==> config.mk <==
export PLATFORM = ihp-sg13g2
export DESIGN_NAME = regfile_wb_arbiter
export DESIGN_NICKNAME = d
export VERILOG_FILES = /design/src/rtl/regfile_wb_arbiter.sv
export SDC_FILE = /design/constraint.sdc
export NUM_CORES = 1
export LEC_CHECK = 0
export BUFFER_PORTS_ARGS = -buffer_cell sg13g2_buf_2
export CAP_MARGIN = 20
export CORE_MARGIN = 25
export CORE_UTILIZATION = 37
export DETAILED_ROUTE_END_ITERATION = 10
export PLACE_DENSITY = 0.67
export REMOVE_ABC_BUFFERS = 1
export SYNTH_ARGS = -nofsm -noshare
export SYNTH_HDL_FRONTEND = slang
export SYNTH_SLANG_ARGS = --single-unit
==> constraint.sdc <==
create_clock -name clk -period 1.5 [get_ports clk]
set_clock_uncertainty 0.1 [all_clocks]
set_input_delay 0.15 -clock clk [delete_from_list [all_inputs] [get_ports clk]]
set_output_delay 0.15 -clock clk [all_outputs]
set_load 0.1 [all_outputs]
==> src/rtl/regfile_wb_arbiter.sv <==
// Round-robin arbiter that shares the register file's single write port
// between NUM_REQ writeback requesters. The winning write is registered so
// the register file sees clean enable/address/data, and the same registered
// write is exposed as a forwarding tap. A saturating counter tracks committed
// non-r0 writes.
module regfile_wb_arbiter #(
    parameter int NUM_REQ = 2,
    parameter int ADDR_W  = 4,
    parameter int DATA_W  = 8,
    parameter int CNT_W   = 16
) (
    input  logic                      clk,
    input  logic                      rst_n,
    input  logic [NUM_REQ-1:0]        req_valid,
    input  logic [NUM_REQ*ADDR_W-1:0] req_dest,
    input  logic [NUM_REQ*DATA_W-1:0] req_data,
    output logic [NUM_REQ-1:0]        req_ready,
    input  logic                      wb_hold,
    output logic                      reg_write_en,
    output logic [ADDR_W-1:0]         reg_write_dest,
    output logic [DATA_W-1:0]         reg_write_data,
    output logic                      fwd_valid,
    output logic [ADDR_W-1:0]         fwd_dest,
    output logic [DATA_W-1:0]         fwd_data,
    output logic [2:0]                grant_id,
    output logic [CNT_W-1:0]          wb_count
);

    localparam int PTR_W = (NUM_REQ > 1) ? $clog2(NUM_REQ) : 1;

    // Unpacked views of the flattened requester buses
    logic [ADDR_W-1:0] dest_arr [NUM_REQ];
    logic [DATA_W-1:0] data_arr [NUM_REQ];

    generate
        for (genvar gi = 0; gi < NUM_REQ; gi++) begin : g_slice
            assign dest_arr[gi] = req_dest[gi*ADDR_W +: ADDR_W];
            assign data_arr[gi] = req_data[gi*DATA_W +: DATA_W];
        end
    endgenerate

    logic [PTR_W-1:0]  rr_ptr_reg;
    logic              write_en_reg;
    logic [ADDR_W-1:0] write_dest_reg;
    logic [DATA_W-1:0] write_data_reg;
    logic [2:0]        grant_id_reg;
    logic [CNT_W-1:0]  wb_count_reg;

    logic [NUM_REQ-1:0] grant_vec;
    logic               win_found;
    logic [2:0]         win_idx;
    logic [ADDR_W-1:0]  win_dest;
    logic [DATA_W-1:0]  win_data;
    logic [PTR_W-1:0]   rr_ptr_next;
    logic               transfer;

    // Round-robin search: first valid requester at or after rr_ptr, with wrap.
    // Each distance k maps to requester j when rr_ptr+k equals j or j+NUM_REQ,
    // which avoids variable-width indexing into the requester arrays.
    always_comb begin
        grant_vec   = '0;
        win_found   = 1'b0;
        win_idx     = '0;
        win_dest    = '0;
        win_data    = '0;
        rr_ptr_next = rr_ptr_reg;
        for (int k = 0; k < NUM_REQ; k++) begin
            for (int j = 0; j < NUM_REQ; j++) begin
                if (!win_found && req_valid[j] &&
                    ((int'(rr_ptr_reg) + k == j) || (int'(rr_ptr_reg) + k == j + NUM_REQ))) begin
                    win_found    = 1'b1;
                    grant_vec[j] = 1'b1;
                    win_idx      = 3'(j);
                    win_dest     = dest_arr[j];
                    win_data     = data_arr[j];
                    rr_ptr_next  = (j == NUM_REQ - 1) ? '0 : PTR_W'(j + 1);
                end
            end
        end
    end

    // Grants are suppressed while held or while reset is asserted
    assign req_ready = (rst_n && !wb_hold) ? grant_vec : '0;
    assign transfer  = |req_ready;

    // Pointer, registered write port, grant id and committed-write counter
    always_ff @(posedge clk or negedge rst_n) begin
        if (!rst_n) begin
            rr_ptr_reg     <= '0;
            write_en_reg   <= 1'b0;
            write_dest_reg <= '0;
            write_data_reg <= '0;
            grant_id_reg   <= '0;
            wb_count_reg   <= '0;
        end else begin
            // r0 writes are accepted but never enable the port
            write_en_reg <= transfer && (win_dest != '0);
            if (transfer) begin
                rr_ptr_reg     <= rr_ptr_next;
                write_dest_reg <= win_dest;
                write_data_reg <= win_data;
                grant_id_reg   <= win_idx;
            end
            // Count a write in the cycle it is committed; stick at all-ones
            if (write_en_reg && (wb_count_reg != '1)) begin
                wb_count_reg <= wb_count_reg + 1'b1;
            end
        end
    end

    assign reg_write_en   = write_en_reg;
    assign reg_write_dest = write_dest_reg;
    assign reg_write_data = write_data_reg;
    assign fwd_valid      = write_en_reg;
    assign fwd_dest       = write_dest_reg;
    assign fwd_data       = write_data_reg;
    assign grant_id       = grant_id_reg;
    assign wb_count       = wb_count_reg;

endmodule

# Yosys cells after proc, flatten, opt, wreduce, memory -nomap -nowiden
# Cells that the tools add are included.
# W data, S select, Z words.
[totals]
regBits = 33
inputBits = 29
word_cells = 56
[classes]
addsub = 2
eq_ne = 4
mux = 22
n_reduce_logical = 22
[op_table]
columns = ["op", "count"]
rows = [
  ["$logic_not A32 Y1", 2],
  ["$eq A32 B2 Y1 const B", 1],
  ["$eq A32 B3 Y1 const B", 1],
  ["$mux W8", 4],
  ["$add A16 B1 Y16 const B", 1],
  ["$mux W4", 4],
  ["$ne A16 B16 Y1 const B", 1],
  ["$mux W1", 11],
  ["$logic_and A1 B1 Y1", 10],
  ["$reduce_bool A4 Y1", 2],
  ["$mux W3", 2],
  ["$logic_not A1 Y1", 4],
  ["$add A1 B1 Y2 const B", 1],
  ["$eq A2 B2 Y1 const B", 1],
  ["$logic_or A1 B1 Y1", 2],
  ["$mux W2", 1],
  ["$reduce_and A2 Y1", 1],
  ["$reduce_or A2 Y1", 1],
]

# Depth between registers and ports, before layout
# Gate-level depths: netlist (run 1).
[logic_depth]
ltp_word = 18
mapped_depth = 5

# Worst setup path before layout (run 1)
# OpenSTA, ideal clock, no wires.
[synth_timing]
path_kind = "register -> register"
from = "register wb_count_reg[0], in the netlist wb_count[0]"
to = "register wb_count_reg[12], in the netlist wb_count[12]"
setup_ns = 0.137
arrival_time_ns = 1.208
required_time_ns = 1.263
setup_slack_ns = 0.055
path_stages_with_launch = 5
n_path_buf = 0
period_less_slack_ns = 1.445
cell_sequence = "dfrbpq_1 -> and4_2 -> nand2b_2 -> nor4_1 -> xor2_1"
[synth_via]
elab_chain_cells = 2
word_cells_on_any_way = 3
classes_between = "1 x add/sub; 1 x eq/ne; 1 x reduce/logical"
[synth_rtl]
columns = ["element", "line", "text"]
rows = [
  ["start: declaration", "47", "logic [CNT_W-1:0] wb_count_reg;"],
  ["start signal: assignment", "106", "wb_count_reg <= wb_count_reg + 1'b1;"],
  ["branches (longest 2 deep; another with $add A16 B1 Y16)", "--", ""],
]
# Parallel ways; which one is timed is not known.
# A chain may end at the register's enable or synchronous reset.

# Worst setup path after layout (run 1)
[layout_timing]
from = "input rst_n"
to = "output req_ready[1]"
[layout_via]
elab_chain_cells = 2
[layout_rtl]
columns = ["element", "line", "text"]
rows = [
  ["start: declaration", "13", "input logic rst_n,"],
  ["$logic_and A1 B1 Y1", "83", "assign req_ready = (rst_n && !wb_hold) ? grant_vec : '0;"],
  ["$mux W2", "83", ""],
  ["end: declaration", "17", "output logic [NUM_REQ-1:0] req_ready,"],
]
# Every way passes these cells.

==> results of run 1 <==
==> layer usage <==
layer   wire [µm]  track usage, %
Metal2       2790            9.52
Metal3       3500            9.82
Metal4         26               0
Metal5          0               0
==> Yosys cell counts <==
cell,n
or4_1,2
nor2_1,19
a21o_1,3
xnor2_1,2
buf_1,18
buf_2,1
nor4_1,4
dfrbpq_1,31
o21ai_1,1
nor3_1,3
and4_2,1
a22oi_1,13
nand3_1,3
and2_1,5
nand2b_1,2
inv_1,10
nor2b_1,2
nand4_1,3
nand2b_2,1
nor3_2,2
nand2_1,6
mux2_1,2
xor2_1,4
a21oi_1,22
tielo,1
==> cell families (layout without fill, tap and decap cells) <==
kind of cell,count (synthesis),after routing,share of synthesized area (%)
buffers and inverters,29,107,7.14
flip-flops,31,31,55.9
other,1,2,0.267
multiplexers,2,2,1.34
AO/OA/AOI/OAI,39,39,14.3
XOR/XNOR,6,6,3.20
AND/OR/NAND/NOR,53,53,17.9
==> critical path: cells and delay by family <==
kind                   cells  cell delay [ns]
and+or+nand+nor            2             0.17
buffers and inverters      5             0.75
==> layout by cell type (no fill, tap or decap) <==
cell           netlist  final
a22oi_1             13     13
and2_1               5      5
a21o_1               3      3
buf_1               18     12
nand2b_2             1      1
nor2_1              19     19
inv_1               10     11
a21oi_1             22     22
nand2b_1             2      2
mux2_1               2      2
nand2_1              6      6
buf_2                1     73
buf_8                0      1
nand3_1              3      3
o21ai_1              1      1
dlygate4sd3_1        0      1
dfrbpq_1            31     31
nor4_1               4      4
nor3_1               3      3
nor2b_1              2      2
nand4_1              3      3
xnor2_1              2      2
nor3_2               2      2
or4_1                2      2
tielo                1      2
xor2_1               4      4
and4_2               1      1
buf_4                0      9
==> path summary, 6_finish.rpt <==
kind | from | to | slack, ns | depth (start not counted)
worst min-delay path | req_data[10] | fwd_data[2]$_DFFE_PN0P_ | 0.04 | 3
worst max-delay path | rst_n | req_ready[1] | 0.19 | 7
worst max register to register | wb_count[4]$_DFFE_PN0P_ | wb_count[11]$_DFFE_PN0P_ | 0.33 | 4
max in group asynchronous | rst_n | wb_count[13]$_DFFE_PN0P_ | 0.41 | 4
min in group asynchronous | rst_n | rr_ptr_reg$_DFFE_PN0P_ | 0.37 | 2
worst min register to register | wb_count[11]$_DFFE_PN0P_ | wb_count[11]$_DFFE_PN0P_ | 0.20 | 1
==> through the flow <==
step | cell area (µm²) | TNS [ns] | utilization (%)
after floorplan | 2590 | -2.33 | -
after global placement | 3360 | 0 | 47.5
after detailed placement | 3360 | 0 | 47.5
after CTS | 3490 | 0 | 49.5
after global routing | 3510 | 0 | 49.7
final | 3510 | 0 | 49.7
==> cell type report <==
| type | instances | area (µm²) | area share [%] |
|---|---|---|---|
| Sequential cell | 31 | 1520 | 43.3 |
| Inverter | 10 | 54.4 | 1.55 |
| Multi-Input combinational cell | 100 | 998 | 28.4 |
| Timing Repair Buffer | 87 | 789 | 22.5 |
| Clock buffer | 9 | 131 | 3.72 |
| Tie cell | 2 | 14.5 | 0.413 |
| Clock inverter | 1 | 5.44 | 0.155 |
==> what timing repair did <==
item | 4_1_cts | 5_1_grt
resized for setup | 0 | 0
hold endpoints to repair | 0 | 1
hold buffers | 0 | 1
==> where the power goes <==
group          switching (mW)  internal (mW)  total (mW)
Clock                   0.182          0.220       0.402
Sequential             0.0709           1.27        1.35
Combinational           0.788          0.177       0.965
Total                    1.04           1.67        2.71
==> reports/metrics.csv, run 1 <==
stage;metric;value;unit
run_status;outcome;complete, no violations;
routing;initialDrtViolationCount;30;
hold_path;hp-class;input port to flop;
global_route;grt_usage;4.87;%
power;vdd_drop_max;3.45;mV
cts;clkLatencyLatePin;0.22;ns
timing;drv_fanout;0;
cts;numCtsBuffers;9;
final_layout;diodes;0;
cts;cts_tree;done;
timing;slew_headroom;89.4;%
floorplan;io_pins;76;
timing;setup_slack;0.186;ns
global_route;grt_pass1_wl;9180;µm
routing;drt-wirelength-per-cell;26.3;µm
placement;gp_congestion;0.611;
global_route;grt_pass1_vias;1400;
routing;num_vias;1309;
synth;synth.distinct_cells;25;
cts;clk_pin_slew;0.04;ns
placement;dp_slack;0.328;ns
worst_setup_path;crit_required;1.25;ns
timing;final.period_utilization;87.6;%
worst_setup_path;critPathKind;input port to output pin;
final_layout;nNetsFinal;270;
final_layout;final_cells;240;
worst_setup_path;cp_cell_sequence;dlygate4sd3_1 -> buf_2 -> nand2b_1 -> inv_1 -> nand2_1 -> inv_1 -> buf_2;
synth;ys_ff_latch;31;
routing;drcViolationCount;0;
synth;yosys_warnings;1;
routing;dr.pass1.iters;4;
placement;dp_hpwl;5310;µm
cts;cts_root_buf;buf_4;
routing;wl;6320;µm
timing;finalCriticalPeriod;1.31;ns
worst_setup_path;end_kind;output pin;
floorplan;num_rows;22;
cts;cts_sinks;31;
timing;hold_violations;0;
timing;rsz0062_at_grt;false;
run;maxCapViolCount;0;
cts;post-cts-setup-buffer-count;0;
power;p_per_area;773;nW/µm²
floorplan;die_h;136;µm
floorplan;die_x;136;µm
routing;vias_per_cell;5.45;
final_layout;fill_cells;431;
synth;synth_area_leader_cell;dfrbpq_1;
final_layout;syn2layout_area_growth;29.2;%
power;p_leak;239;nW
final_layout;largest_reg_flops;16;
timing;holdWs;0.0398;ns
worst_setup_path;startpoint_type;input port;
synth;synth_top_cell_area_share;55.9;%
power;total_power;2.71;mW
placement;port_buffers;73;
cts;cts.path.max_buffers;2;
worst_setup_path;cp_slowest_stage_delay;0.35;ns
timing;drv_slew;0;
synth;syn-cell-area;2720;µm²
global_route;antenna_found_initial;0;
synth;synth_cells;161;
global_route;grt_overflow;0;
floorplan;coreArea;7070;µm²
synth;avgSynthCellArea;16.9;µm²
routing;ant_nets;0;
final_layout;drive_above_1_share;36.3;%
floorplan;tap_cells;0;
floorplan;start_util;38.5;%
synth;synthTopCellsByArea;dfrbpq_1, a21oi_1, a22oi_1;
timing;max_freq;761;MHz
synth;ys_seq_area_share;55.9;%
timing;tightest_slew;0.266;ns
global_route;grt_max_degree;9;
cts;cts_max_level;3;
placement;dp_cells;229;
worst_setup_path;crit_path_max_fanout;4;
worst_setup_path;critPathSlowestCell;dlygate4sd3_1;
timing;setup_viol;0;
floorplan;die_area;18400;µm²
worst_setup_path;worstPathArrival;1.06;ns
Note: power is estimated with default switching activity, not from simulation.
==> run 2, diff against run 1 <==
==> constraint.sdc (replaced) <==
create_clock -name clk -period 1.5 [get_ports clk]
set_clock_uncertainty 0.1 [all_clocks]
set_input_delay 0.3 -clock clk [delete_from_list [all_inputs] [get_ports clk]]
set_output_delay 0.3 -clock clk [all_outputs]
set_load 0.1 [all_outputs]
==> run 2 against run 1 <==
Against the previous run: sequential cell count did not move; critical path type is now flop to output pin; fmax is 4.8% higher; hold slack better by 0.14 ns; clock-buffer cell count unchanged; sequential power about the same; total power up 0.17%; largest power group unchanged; core utilization grew 0.46 points; first-iteration DRC count up 120%; wire length increased by 1.5%; via count fell by 1.5%; global-route usage grew 0.23 points.
==> reports/metrics.csv, run 2 (synthesis results as in run 1) <==
stage;metric;value;unit;change
worst_setup_path;worstPathArrival;0.85;ns;was 1.06 ns
final_layout;syn2layout_area_growth;30.4;%;was 29.2%
floorplan;io_pins;76;;unchanged
timing;rsz0062_at_grt;false;;unchanged
worst_setup_path;critPathKind;flop to output pin;;was input port to output pin
timing;drv_fanout;0;;unchanged
routing;initialDrtViolationCount;66;;was 30
worst_setup_path;critPathMostFrequentCell;inv_1;;
timing;drv_slew;0;;unchanged
worst_setup_path;cp_cell_sequence;inv_1 -> a21oi_1 -> nand2_1 -> inv_1 -> buf_16;;was dlygate4sd3_1 -> buf_2 -> nand2b_1 -> inv_1 -> nand2_1 -> inv_1 -> buf_2
routing;drt-wirelength-per-cell;27.0;µm;was 26.3 µm
final_layout;largest_reg_flops;16;;unchanged
cts;clk_pin_slew;0.04;ns;about the same
final_layout;final_cells;238;;was 240
routing;ant_nets;0;;unchanged
cts;cts_sinks;31;;unchanged
floorplan;die_area;18400;µm²;unchanged
floorplan;num_rows;22;;unchanged
final_layout;final_common_cell;buf_2;;unchanged
power;p_per_area;767;nW/µm²;was 773 nW/µm²
final_layout;drive_above_1_share;36.1;%;was 36.3%
run;maxCapViolCount;0;;unchanged
placement;dp_hpwl;5450;µm;was 5310 µm
power;total_power;2.72;mW;was 2.71 mW
global_route;grt_max_degree;9;;unchanged
worst_setup_path;cp_top_family;buffers and inverters;;unchanged
cts;post-cts-setup-buffer-count;0;;unchanged
routing;dr.pass1.iters;4;;unchanged
timing;holdWs;0.176;ns;was 0.0398 ns
cts;clkLatencyLatePin;0.21;ns;was 0.22 ns
global_route;antenna_found_initial;0;;unchanged
worst_setup_path;crit_cells;5;;was 7
placement;postPlaceCellArea;3410;µm²;was 3360 µm²
routing;vias_per_cell;5.42;;was 5.45
cts;cts_root_buf;buf_4;;unchanged
timing;hold_violations;0;;unchanged
final_layout;fill_cells;412;;was 431
power;p_leak;242;nW;was 239 nW
global_route;grt_usage;5.10;%;was 4.87%
routing;wl;6420;µm;was 6320 µm
timing;tightest_slew;0.246;ns;was 0.266 ns
worst_setup_path;end_kind;output pin;;unchanged
final_layout;mostFrequentLayoutCells;buf_2, dfrbpq_1, a21oi_1;;unchanged
final_layout;nNetsFinal;268;;was 270
hold_path;hp-class;input port to async pin;;was input port to flop
worst_setup_path;cp_slowest_stage_delay;0.20;ns;was 0.35 ns
cts;cts_max_level;3;;unchanged
floorplan;die_h;136;µm;unchanged
timing;max_freq;798;MHz;was 761 MHz
timing;slew_headroom;90.2;%;was 89.4%
routing;num_vias;1289;;was 1,309
timing;setup_viol;0;;unchanged
global_route;grt_overflow;0;;unchanged
floorplan;tap_cells;0;;unchanged
final_layout;stdcell_area;3540;µm²;was 3510 µm²
worst_setup_path;crit_required;1.10;ns;was 1.25 ns
cts;numCtsBuffers;9;;unchanged
global_route;grt_pass1_wl;9800;µm;was 9180 µm
timing;finalCriticalPeriod;1.25;ns;was 1.31 ns
power;vdd_drop_max;6.17;mV;was 3.45 mV
timing;final.period_utilization;83.6;%;was 87.6%
timing;setup_tns;0;ns;unchanged
worst_setup_path;rr_worst_depth;4;;unchanged
floorplan;coreArea;7070;µm²;unchanged
placement;port_buffers;73;;unchanged
run_status;outcome;complete, no violations;;unchanged
placement;dp_cells;228;;was 229
placement;gp_congestion;0.583;;was 0.611
cts;cts_resized;0;;unchanged
cts;cts_tree;done;;unchanged
final_layout;diodes;0;;unchanged
global_route;grt_pass1_vias;1449;;was 1,400
routing;drcViolationCount;0;;unchanged
worst_setup_path;startpoint_type;flop;;was input port
worst_setup_path;critPathSlowestCell;dfrbpq_1;;was dlygate4sd3_1
cts;cts.path.max_buffers;2;;unchanged
worst_setup_path;crit_path_max_fanout;3;;was 4
worst_setup_path;timing.critical_path.buf_inv;3;;was 5
floorplan;die_x;136;µm;unchanged
cts;holdBufCountCts;0;;unchanged
floorplan;start_util;38.5;%;unchanged
-- run 2: cell count changes in the layout (fill, tap and decap cells not counted), sizes merged --
cell | previous run | this run
buf | 95 | 94
dlygate4sd3 | 1 | 0
-- run 2: path summary, 6_finish.rpt --
path	startpoint	endpoint	slack [ns]
setup / recovery	rr_ptr_reg$_DFFE_PN0P_	req_ready[1]	0.25
hold / removal	rst_n	wb_count[12]$_DFFE_PN0P_	0.18
setup reg to reg	wb_count[10]$_DFFE_PN0P_	wb_count[0]$_DFFE_PN0P_	0.28
hold reg to reg	wb_count[11]$_DFFE_PN0P_	wb_count[11]$_DFFE_PN0P_	0.20
max in group asynchronous	rst_n	fwd_dest[3]$_DFFE_PN0P_	0.63
min in group clk	wb_count[11]$_DFFE_PN0P_	wb_count[11]$_DFFE_PN0P_	0.20
-- run 2: per-stage QoR --
step	utilization (%)	setup slack (ns)
4_1_cts	50.2	0.227
2_1_floorplan	-	-0.265
6_report	50.2	0.247
3_3_place_gp	48.2	0.268
5_1_grt	50.2	0.156
3_5_place_dp	48.2	0.227
-- run 2: metal layers --
metal | wire length (µm) | GRT usage [%]
Metal2 | 2800 | 10.4
Metal5 | 0 | 0
Metal4 | 13 | 0
Metal3 | 3600 | 10.0
-- run 2: final cells by class --
class / instances / area [µm²] / share of cell area, %
Sequential cell: 31 / 1520 / 42.9
Multi-Input combinational cell: 100 / 998 / 28.2
Tie cell: 2 / 14.5 / 0.410
Timing Repair Buffer: 85 / 822 / 23.2
Clock inverter: 1 / 5.44 / 0.154
Clock buffer: 9 / 131 / 3.69
Inverter: 10 / 54.4 / 1.54
-- run 2: power by group --
| part | switching [mW] | internal, mW |
|---|---|---|
| combinational | 0.788 | 0.180 |
| sequential | 0.0719 | 1.27 |
| clock | 0.182 | 0.221 |
==> run 3, diff against run 2 <==
==> constraint.sdc (replaced) <==
create_clock -name clk -period 1.2 [get_ports clk]
set_clock_uncertainty 0.1 [all_clocks]
set_input_delay 0.24 -clock clk [delete_from_list [all_inputs] [get_ports clk]]
set_output_delay 0.24 -clock clk [all_outputs]
set_load 0.1 [all_outputs]
==> run 3 against run 2 <==
Against the previous run: sequential power grew 24%; non-clock buffer count grew 12; via count grew 3.5%; core utilization grew 2.0 points; worst setup slack lost 0.18 ns; die area is the same; cell count grew 5.0%; critical path type is now flop to flop; largest cell class unchanged.
==> reports/metrics.csv, run 3 (synthesis results as in run 1) <==
stage;metric;value;unit;change
timing;max_freq;885;MHz;
run;maxCapViolCount;0;;unchanged
routing;num_vias;1334;;was 1,289
worst_setup_path;crit_path_max_fanout;8;;was 3
worst_setup_path;crit_required;1.19;ns;was 1.10 ns
routing;initialDrtViolationCount;53;;was 66
floorplan;die_x;136;µm;unchanged
global_route;grt_overflow;0;;unchanged
cts;holdBufCountCts;0;;unchanged
final_layout;utilization;52.1;%;was 50.2%
routing;vias_per_cell;5.34;;was 5.42
cts;cts_max_level;3;;unchanged
power;p_leak;233;nW;was 242 nW
run_status;outcome;complete, no violations;;unchanged
global_route;grt_usage;5.00;%;was 5.10%
cts;clkLatencyLatePin;0.22;ns;was 0.21 ns
power;combinationalPowerShare;36.6;%;was 35.6%
final_layout;mostFrequentLayoutCells;buf_2, dfrbpq_1, a21oi_1;;unchanged
floorplan;num_rows;22;;unchanged
timing;drv_slew;0;;unchanged
routing;drt-wirelength-per-cell;26.3;µm;was 27.0 µm
final_layout;nNetsFinal;280;;was 268
worst_setup_path;end_kind;flop;;was output pin
power;total_power;3.43;mW;was 2.72 mW
routing;dr.pass1.iters;4;;unchanged
timing;setup_tns;0;ns;unchanged
final_layout;largest_reg_flops;16;;unchanged
cts;cts_root_buf;buf_4;;unchanged
timing;setup_viol;0;;unchanged
floorplan;die_area;18400;µm²;unchanged
floorplan;tap_cells;0;;unchanged
final_layout;syn2layout_area_growth;35.5;%;was 30.4%
floorplan;io_pins;76;;unchanged
placement;dp_hpwl;5510;µm;was 5450 µm
power;power.share.clock;14.8;%;about the same
timing;hold_violations;0;;unchanged
global_route;grt_pass1_vias;1494;;was 1,449
global_route;antenna_found_initial;0;;unchanged
placement;gp_congestion;0.598;;was 0.583
worst_setup_path;r2r_slack;0.07;ns;was 0.28 ns
cts;numCtsBuffers;9;;unchanged
timing;final.period_utilization;94.1;%;
cts;clk_pin_slew;0.03;ns;was 0.04 ns
power;seqPwrFrac;48.6;%;was 49.5%
worst_setup_path;r2r_start;fwd_valid$_DFF_PN0_;;was wb_count[10]$_DFFE_PN0P_
power;p_int;2.11;mW;was 1.68 mW
routing;ant_nets;0;;unchanged
worst_setup_path;crit_start;fwd_valid$_DFF_PN0_;;was rr_ptr_reg$_DFFE_PN0P_
power;swShare;38.4;%;was 38.3%
routing;wl;6580;µm;was 6420 µm
power;switchingPower;1.32;mW;was 1.04 mW
floorplan;die_h;136;µm;unchanged
timing;tightest_slew;0.251;ns;was 0.246 ns
routing;top_layer;Metal4;;unchanged
worst_setup_path;startpoint_type;flop;;unchanged
global_route;grt_max_degree;9;;unchanged
final_layout;diodes;0;;unchanged
worst_setup_path;critPathKind;flop to flop;;was flop to output pin
routing;metal4_length;9;µm;was 13 µm
timing;holdWs;0.121;ns;was 0.176 ns
routing;dr_wl_metal3;3630;µm;was 3600 µm
cts;cts.path.max_buffers;2;;unchanged
timing;slew_headroom;90.0;%;was 90.2%
routing;drcViolationCount;0;;unchanged
floorplan;coreArea;7070;µm²;unchanged
power;vdd_drop_max;5.16;mV;was 6.17 mV
timing;finalCriticalPeriod;1.13;ns;
power;p_per_area;931;nW/µm²;was 767 nW/µm²
timing;rsz0062_at_grt;true;;was false
final_layout;drive_above_1_share;39.6;%;was 36.1%
worst_setup_path;worstPathArrival;1.12;ns;was 0.85 ns
floorplan;start_util;38.5;%;unchanged
final_layout;final_common_cell;buf_2;;unchanged
cts;cts_tree;done;;unchanged
hold_path;hp-class;input port to async pin;;unchanged
global_route;grt_pass1_wl;9640;µm;was 9800 µm
routing;metal2_length;2950;µm;was 2800 µm
placement;port_buffers;73;;unchanged
timing;drv_fanout;0;;unchanged
cts;cts_sinks;31;;unchanged
==> run 3: cell count changes in the layout (fill, tap and decap cells not counted), moves of 2 or more <==
cell	delta
buf_1	+7
buf_2	+4
dfrbpq_1	-2
dfrbpq_2	+2
nor4_1	-2
nor4_2	+2
==> run 3: worst paths after layout <==
path / end / cells past startpoint
worst min register to register: wb_count[12]$_DFFE_PN0P_ / 1
worst min-delay path: rr_ptr_reg$_DFFE_PN0P_ / 1
worst max register to register: wb_count[11]$_DFFE_PN0P_ / 4
max in group asynchronous: wb_count[11]$_DFFE_PN0P_ / 3
min in group clk: fwd_data[2]$_DFFE_PN0P_ / 3
worst max-delay path: wb_count[11]$_DFFE_PN0P_ / 4
==> run 3: layout make-up <==
cell class	instances	area, µm²
Clock buffer	9	131
Timing Repair Buffer	97	924
Multi-Input combinational cell	100	1030
Sequential cell	31	1520
Fill cell	407	3380
Clock inverter	1	5.44
Tie cell	2	14.5
Inverter	10	56.2
==> run 3: routing by layer <==
metal,up-vias,GRT usage [%]
Metal1,748,-
Metal2,580,9.75
Metal3,6,10.1
Metal4,0,0
Metal5,-,0
==> run 3: power by group through the flow <==
stage	combinational (mW)	clock (mW)	sequential, mW
final	1.25	0.507	1.67
after global routing	1.31	0.565	1.69
after CTS	1.26	0.528	1.67
after detailed placement	1.26	0	1.68
after global placement	1.25	0	1.68
after floorplan	0.147	0	2.47
==> run 3: worst max-delay path: stages (launching register included) <==
cell and delay (ns):
dfrbpq_1 0.22, and4_2 0.21, nand2b_2 0.14, nor4_1 0.21, xor2_1 0.13
==> run 3: metrics by stage <==
| step | worst slack (ns) | std cells | instance area, µm² |
|---|---|---|---|
| after floorplan | -0.565 | 143 | 2590 |
| after global routing | -0.0112 | 250 | 3680 |
| final | 0.0705 | 250 | 3680 |
| after detailed placement | 0.0572 | 240 | 3510 |
| after global placement | 0.0696 | 240 | 3510 |
| after CTS | 0.0238 | 250 | 3650 |
==> run 3: timing repair <==
action                                  in CTS  in global routing
endpoints found under the setup margin       1                  4
gates resized for setup                      1                  7
pin swaps                                    0                  1
setup buffers                                0                  0
